**config.mk**
```make
export PLATFORM = ihp-sg13g2
export DESIGN_NAME = pipe_stage_reg
export DESIGN_NICKNAME = d
export VERILOG_FILES = /design/src/rtl/pipe_stage_reg.sv
export SDC_FILE = /design/constraint.sdc
export NUM_CORES = 1
export LEC_CHECK = 0
export BUFFER_PORTS_ARGS = -buffer_cell sg13g2_buf_4
export CAP_MARGIN = 30
export CORE_MARGIN = 24
export CORE_UTILIZATION = 40
export CTS_CLUSTER_SIZE = 8
export DETAILED_ROUTE_END_ITERATION = 8
export PLACE_DENSITY = 0.8
export SYNTH_ARGS = -nofsm -noshare
export SYNTH_HDL_FRONTEND = slang
export SYNTH_SLANG_ARGS = --single-unit
```
**constraint.sdc**
```tcl
create_clock -name clk -period 0.9 [get_ports clk]
set_input_delay 0.09 -clock clk [delete_from_list [all_inputs] [get_ports clk]]
set_output_delay 0.09 -clock clk [all_outputs]
set_load 0.005 [all_outputs]
```
**src/rtl/pipe_stage_reg.sv**
```systemverilog
// pipe_stage_reg: valid/ready pipeline register with stall and flush; define PIPE_STAGE_SKID_EN to add a skid entry (capacity 2)
`ifndef CTRL_Wire_Bus
`define CTRL_Wire_Bus [1:0]
`endif
`ifndef CTRL_STATE_Stalled
`define CTRL_STATE_Stalled 2'd1
`endif
module pipe_stage_reg #(
   parameter int unsigned       DATA_W     = 96,
   parameter logic [DATA_W-1:0] RST_VAL    = '0,
   parameter logic [DATA_W-1:0] BUBBLE_VAL = '0
) (
   input  logic                clk,
   input  logic                rst,
   input  logic `CTRL_Wire_Bus ctrl_signal_i,
   input  logic                flush_i,
   input  logic                in_valid_i,
   input  logic [DATA_W-1:0]   in_data_i,
   output logic                in_ready_o,
   output logic                out_valid_o,
   output logic [DATA_W-1:0]   out_data_o,
   input  logic                out_ready_i,
   output logic [1:0]          occupancy_o
);
   logic              stall;
   logic              accept;
   logic              consume;
   logic              out_valid_d, out_valid_q;
   logic [DATA_W-1:0] out_data_d, out_data_q;
   assign stall       = ctrl_signal_i == `CTRL_STATE_Stalled;
   assign accept      = in_valid_i && in_ready_o;
   assign consume     = out_valid_q && out_ready_i && !stall;
   assign out_valid_o = out_valid_q;
   assign out_data_o  = out_data_q;
`ifdef PIPE_STAGE_SKID_EN
   logic              skid_valid_d, skid_valid_q;
   logic [DATA_W-1:0] skid_data_d, skid_data_q;
   logic              in_ready_d, in_ready_q;
   logic              load;
   assign in_ready_o  = in_ready_q;
   assign occupancy_o = {1'b0, out_valid_q} + {1'b0, skid_valid_q};
   assign load        = !out_valid_q || consume;
   // output refills from the skid entry before the input to keep FIFO order; a held output diverts input to skid
   always_comb begin
      out_valid_d  = out_valid_q;
      out_data_d   = out_data_q;
      skid_valid_d = skid_valid_q;
      skid_data_d  = skid_data_q;
      if (flush_i) begin
         out_valid_d  = 1'b0;
         out_data_d   = BUBBLE_VAL;
         skid_valid_d = 1'b0;
      end else if (load) begin
         out_valid_d  = skid_valid_q || accept;
         out_data_d   = skid_valid_q ? skid_data_q : (accept ? in_data_i : out_data_q);
         skid_valid_d = 1'b0;
      end else if (accept) begin
         skid_valid_d = 1'b1;
         skid_data_d  = in_data_i;
      end
      in_ready_d = !skid_valid_d;
   end
   // skid entry and registered ready
   always_ff @(posedge clk or negedge rst) begin
      if (!rst) begin
         skid_valid_q <= 1'b0;
         skid_data_q  <= RST_VAL;
         in_ready_q   <= 1'b1;
      end else begin
         skid_valid_q <= skid_valid_d;
         skid_data_q  <= skid_data_d;
         in_ready_q   <= in_ready_d;
      end
   end
`else
   assign in_ready_o  = !out_valid_q || (out_ready_i && !stall);
   assign occupancy_o = {1'b0, out_valid_q};
   // flush wins, then a new payload replaces any consumed one, else a consume empties the stage
   always_comb begin
      out_valid_d = flush_i ? 1'b0 : accept ? 1'b1 : consume ? 1'b0 : out_valid_q;
      out_data_d  = flush_i ? BUBBLE_VAL : accept ? in_data_i : out_data_q;
   end
`endif
   // output register
   always_ff @(posedge clk or negedge rst) begin
      if (!rst) begin
         out_valid_q <= 1'b0;
         out_data_q  <= RST_VAL;
      end else begin
         out_valid_q <= out_valid_d;
         out_data_q  <= out_data_d;
      end
   end
endmodule

```
==> results of run 1 <==
==> cells in the final DEF, fill, tap and decap left out, drive strengths merged <==
master,n
buf,284
inv,113
dlygate4sd3,99
dfrbpq,97
o21ai,96
nand2,96
nand2b,1
a21o,1
nand3b,1
and2,1
a221oi,1
a21oi,1
tielo,1
==> per-stage QoR <==
stage	worst slack, ns	hold WS, ns	power [mW]	TNS (ns)	util
final	-0.100	0.156	10.3	-6.92	0.774
after global routing	-0.194	0.155	10.6	-15.02	0.774
after CTS	-0.0905	0.124	10.2	-6.76	0.757
after detailed placement	-0.109	0.224	7.38	-7.36	0.619
after global placement	-0.0737	0.223	7.35	-5.21	0.619
after floorplan	0.0265	0.143	6.53	0	-
==> logic make-up after synthesis <==
group | count (synthesis) | share of synthesized area
buffers and inverters | 122 | 0.118
AOI/OAI and AO/OA | 99 | 0.125
and+or+nand+nor | 99 | 0.100
DFF | 97 | 0.655
other | 1 | 0.00100
==> timing repair <==
| action | in CTS | in global routing |
|---|---|---|
| setup buffers | 7 | 4 |
| endpoints found under the hold margin | 99 | 0 |
| endpoints found under the setup margin | 95 | 99 |
| gates resized for setup | 47 | 40 |
| pin swaps | 4 | 1 |
| hold buffers | 99 | 0 |
==> state kept, by name (all words and copies together), names as in the netlist <==
signal	flops
out_data_o	96
out_valid_o	1
==> area by class of cell <==
class | instances | area (um^2)
clock inverters | 15 | 81.6
repair buffers | 366 | 5750
multi-input cells | 198 | 1850
clock buffers | 17 | 392
tie cells | 1 | 7.26
inverters | 98 | 535
fillers | 595 | 3900
flip-flops and latches | 97 | 4750
==> how the worst max path moves through the flow <==
stage	start	endpoint	slack [ns]	cells after the start
after floorplan	out_valid_o	out_data_o[42]	0.03	7
after global placement	ctrl_signal_i[1]	out_data_o[82]	-0.07	8
after detailed placement	ctrl_signal_i[1]	out_data_o[21]	-0.11	8
after CTS	out_valid_o	out_data_o[16]	-0.09	7
after global routing	out_valid_o	out_data_o[43]	-0.19	7
final	out_valid_o	out_data_o[79]	-0.1	7
==> metal layers <==
metal | wire length, um | global-route usage | share of wire
Metal5 | 0 | 0 | 0
Metal4 | 424 | 0.00227 | 0.018
Metal3 | 9930 | 0.141 | 0.42
Metal2 | 13500 | 0.249 | 0.57
==> report_power, final <==
part	total [mW]	switching, mW	internal, mW
Clock	2.50	1.11	1.39
Combinational	1.53	0.540	0.992
Sequential	6.25	0.114	6.14
==> critical path: stages (launching register included) <==
cell and delay [ns]:
dfrbpq_2 0.19, inv_2 0.03, a221oi_1 0.17, buf_4 0.18, buf_16 0.10, buf_16 0.08
nand2_2 0.04, o21ai_1 0.06
==> results.ini, run 1 <==
[yosys]
syn_nets=521
postSynthCellCount=418
seq_area_frac_synth=0.655
yosysTopAreaCell=dfrbpq_1
yosys-top-cells-count=inv_1 (98), dfrbpq_1 (97), nand2_1 (96), o21ai_1 (96), buf_2 (12)
synth.avg_cell_area_um2=17.3
synth_cell_types=15
yosys.area.top_type_share=0.655
synth_ff_type=dfrbpq_1
synth.most_common_cell=inv_1
synth.area.top_cells=dfrbpq_1 (66%), o21ai_1 (12%), nand2_1 (9.6%)
ys_ff_latch=97
synthesis.area_um2=7250
yosys_warnings=1

[timing]
rsz0062_at_grt=true
fmax_ghz=1.00
setup_ws_ns=-0.100
setup_violations=96
tightestPinTransition_ns=0.188
fin_skew_ns=0.00241
slew_viol_final=0
drv_fanout=1
post-route-min-period_ns=1.00
period_share=1.11
slew_headroom=0.925
finalHoldViolCount=0

[die]
io_pins=203
die_h_um=183
rows=34
die_w_um=183
n_tap_cell=0
coreArea_um2=17300
dieArea_um2=33400
start_util=0.420

[run]
cap_violations=0

[worst_setup_path]
crit_type=register to register
critPathRequiredTime_ns=1.09
r2r_end=out_data_o[79]
startpoint_type=register
arrival_ns=1.19
worst_setup_path_end_kind=register
rr_worst_depth=7
crit_fanout=8
rrSetupSlack_ns=-0.1
r2r-start=out_valid_o

[finish]
drive_above_1_share=0.418
fin_nets=882
fin_cells=792
design_area_um2=13400
antenna_cells=0
area_growth_pct=84.4

[global_routing]
grt_pass1_wl_um=34700
grt_pass1_vias=4348
antenna_found_initial=0
grt_usage=0.0949
grt_max_degree=17
grt-ovfl-total=0

[clocking]
htree_levels=4
cts_tree=done
cts_buffers=17
cts_max_path_buffers=2
clkSlewWorstSetupHoldPaths_ns=0.04
clock-sinks=97
cts-root-buf=buf_4
worstSkewPairLatency_ns=0.33

[run_status]
outcome=finished with violations
violations=fanout limit, setup timing

[pwr]
cellLeakagePower_nw=419
power.density_nw_per_um2=769
ir_worst_vdd_v=0.0134

[routing]
antenna_left=0
routed_wl_um=23900
vias=4144
wire_per_inst_um=30.1
post_drt_via_cell_ratio=5.23
dr.pass1.iters=4
drt_iter0_drc=218
drc_errors=0

[hold_path]
min_to=out_valid_o
min_path_type=primary input to register
worstHoldStart=out_ready_i
min_path_cells=5

[place]
dpl_cell_area_um2=10700
port_buffers=201
finalWeightedCongestion=0.591
place_hpwl_um=16500
dp.cells=654

Note: power is estimated with default switching activity, not from simulation.
==> inputs of run 2 (changes only) <==
--- a/config.mk
+++ b/config.mk
@@ -12,6 +12,7 @@
 export CTS_CLUSTER_SIZE = 8
 export DETAILED_ROUTE_END_ITERATION = 8
 export PLACE_DENSITY = 0.8
+export SETUP_SLACK_MARGIN = 0.02
 export SYNTH_ARGS = -nofsm -noshare
 export SYNTH_HDL_FRONTEND = slang
 export SYNTH_SLANG_ARGS = --single-unit
==> results.ini, run 2 (same netlist as run 1, synthesis figures left out) <==
[timing]
drv_fanout=1
fin_skew_ns=0.00292
slew_headroom=0.925
period_share=1.14
setup_violations=97
finalHoldViolCount=0
rsz0062_at_grt=true
post-route-min-period_ns=1.03
slew_viol_final=0
tightestPinTransition_ns=0.188
setup_ws_ns=-0.127
whs_ns=0.176
fmax_ghz=0.974

[place]
finalWeightedCongestion=0.591
dpl_cell_area_um2=10700
port_buffers=201
dpl_worst_slack_ns=-0.109
place_hpwl_um=16500

[clocking]
clkSlewWorstSetupHoldPaths_ns=0.04
cts_max_path_buffers=2
htree_levels=4
cts-root-buf=buf_4
cts_buffers=17
worstSkewPairLatency_ns=0.33
cts_tree=done
clock-sinks=97

[die]
n_tap_cell=0
start_util=0.420
dieArea_um2=33400
coreArea_um2=17300
io_pins=203
die_w_um=183
rows=34
die_h_um=183

[global_routing]
grt_usage=0.0944
antenna_found_initial=0
grt-ovfl-total=0
grt_pass1_wl_um=34700
grt_pass1_vias=4366
grt_max_degree=17

[pwr]
pwr-share-clk=0.243
cellLeakagePower_nw=420
p_int_mw=8.51
p_total_mw=10.3
p_sw_mw=1.76
combPwrFrac=0.148
power_switching_share=0.171
ir_worst_vdd_v=0.0134
power.density_nw_per_um2=769
seqPwrFrac=0.608

[worst_setup_path]
critPathRequiredTime_ns=1.10
arrival_ns=1.22
max_stage_delay_ns=0.20
cp_num_buf_inv=4
crit_fanout=8
startpoint_type=register
path_cells=inv_2 -> a221oi_1 -> buf_4 -> buf_8 -> buf_16 -> nand2_2 -> o21ai_1
crit_type=register to register
cp_top_family=buffers and inverters
slowest_stage=dfrbpq_2
worst_setup_path_end_kind=register

[routing]
routed_wl_um=23600
vias=4159
antenna_left=0
dr.pass1.iters=4
drc_errors=0
wire_per_inst_um=29.8
post_drt_via_cell_ratio=5.24
drt_iter0_drc=176

[run_status]
violations=fanout limit, setup timing
outcome=finished with violations

[hold_path]
min_path_type=primary input to register

[finish]
post-route-util=0.773
drive_above_1_share=0.414
layout_common_cells=buf_4 (217), inv_1 (112), dlygate4sd3_1 (99)
largest_reg_flops=96
area_growth_pct=84.1
antenna_cells=0
fin_nets=883
design_area_um2=13400
final_common_cell=buf_4

[run]
cap_violations=0

-- run 2: worst paths after layout --
path	startpoint	endpoint	slack, ns	cells past startpoint
min	flush_i	out_data_o[5]	0.18	5
min reg2reg	out_data_o[81]	out_data_o[81]	0.29	2
max in group asynchronous	rst	out_data_o[45]	0.18	4
max reg2reg	out_valid_o	out_data_o[69]	-0.13	7
min in group asynchronous	rst	out_data_o[17]	0.37	2
max	out_valid_o	out_data_o[69]	-0.13	7
-- run 2: layer usage --
| layer | wire length [um] | share of wire | vias to the layer above | GRT usage |
|---|---|---|---|---|
| Metal4 | 624 | 0.026 | 0 | 0.00481 |
| Metal2 | 13100 | 0.55 | 1974 | 0.244 |
| Metal1 | - | - | 2091 | - |
| Metal5 | 0 | 0 | - | 0 |
| Metal3 | 9890 | 0.42 | 94 | 0.141 |
-- run 2: power by group through the flow --
| stage | registers, mW | logic, mW | clock network, mW |
|---|---|---|---|
| floorplan | 6.27 | 0.258 | 0 |
| global placement | 6.28 | 1.06 | 0 |
| detailed placement | 6.29 | 1.09 | 0 |
| CTS | 6.24 | 1.43 | 2.54 |
| global route | 6.26 | 1.62 | 2.72 |
| finish | 6.25 | 1.52 | 2.50 |
-- run 2: final cells by class --
type                            instances  area (um^2)
Sequential cell                        97         4750
Timing Repair Buffer                  367         5740
Multi-Input combinational cell        198         1840
Clock inverter                         15         81.6
Tie cell                                1         7.26
Inverter                               98          535
Fill cell                             593         3920
Clock buffer                           17          392
-- run 2: what timing repair did --
item                                    4_1_cts  5_1_grt
pin swaps                                     4        1
setup buffers                                 7        5
endpoints found under the setup margin       97       99
hold buffers                                 99        0
endpoints found under the hold margin        99        0
resized for setup                            47       35
-- run 2: tightest hold or removal path: stages --
cell	delay, ns
buf_4	0.07
nand3b_1	0.07
buf_4	0.10
buf_8	0.08
o21ai_1	0.05
-- run 2: through the flow --
step           std cells  TNS, ns
6_report             793    -9.55
3_3_place_gp         654    -5.21
5_1_grt              793   -15.56
4_1_cts              791    -6.76
3_5_place_dp         654    -7.36
2_1_floorplan        418        0
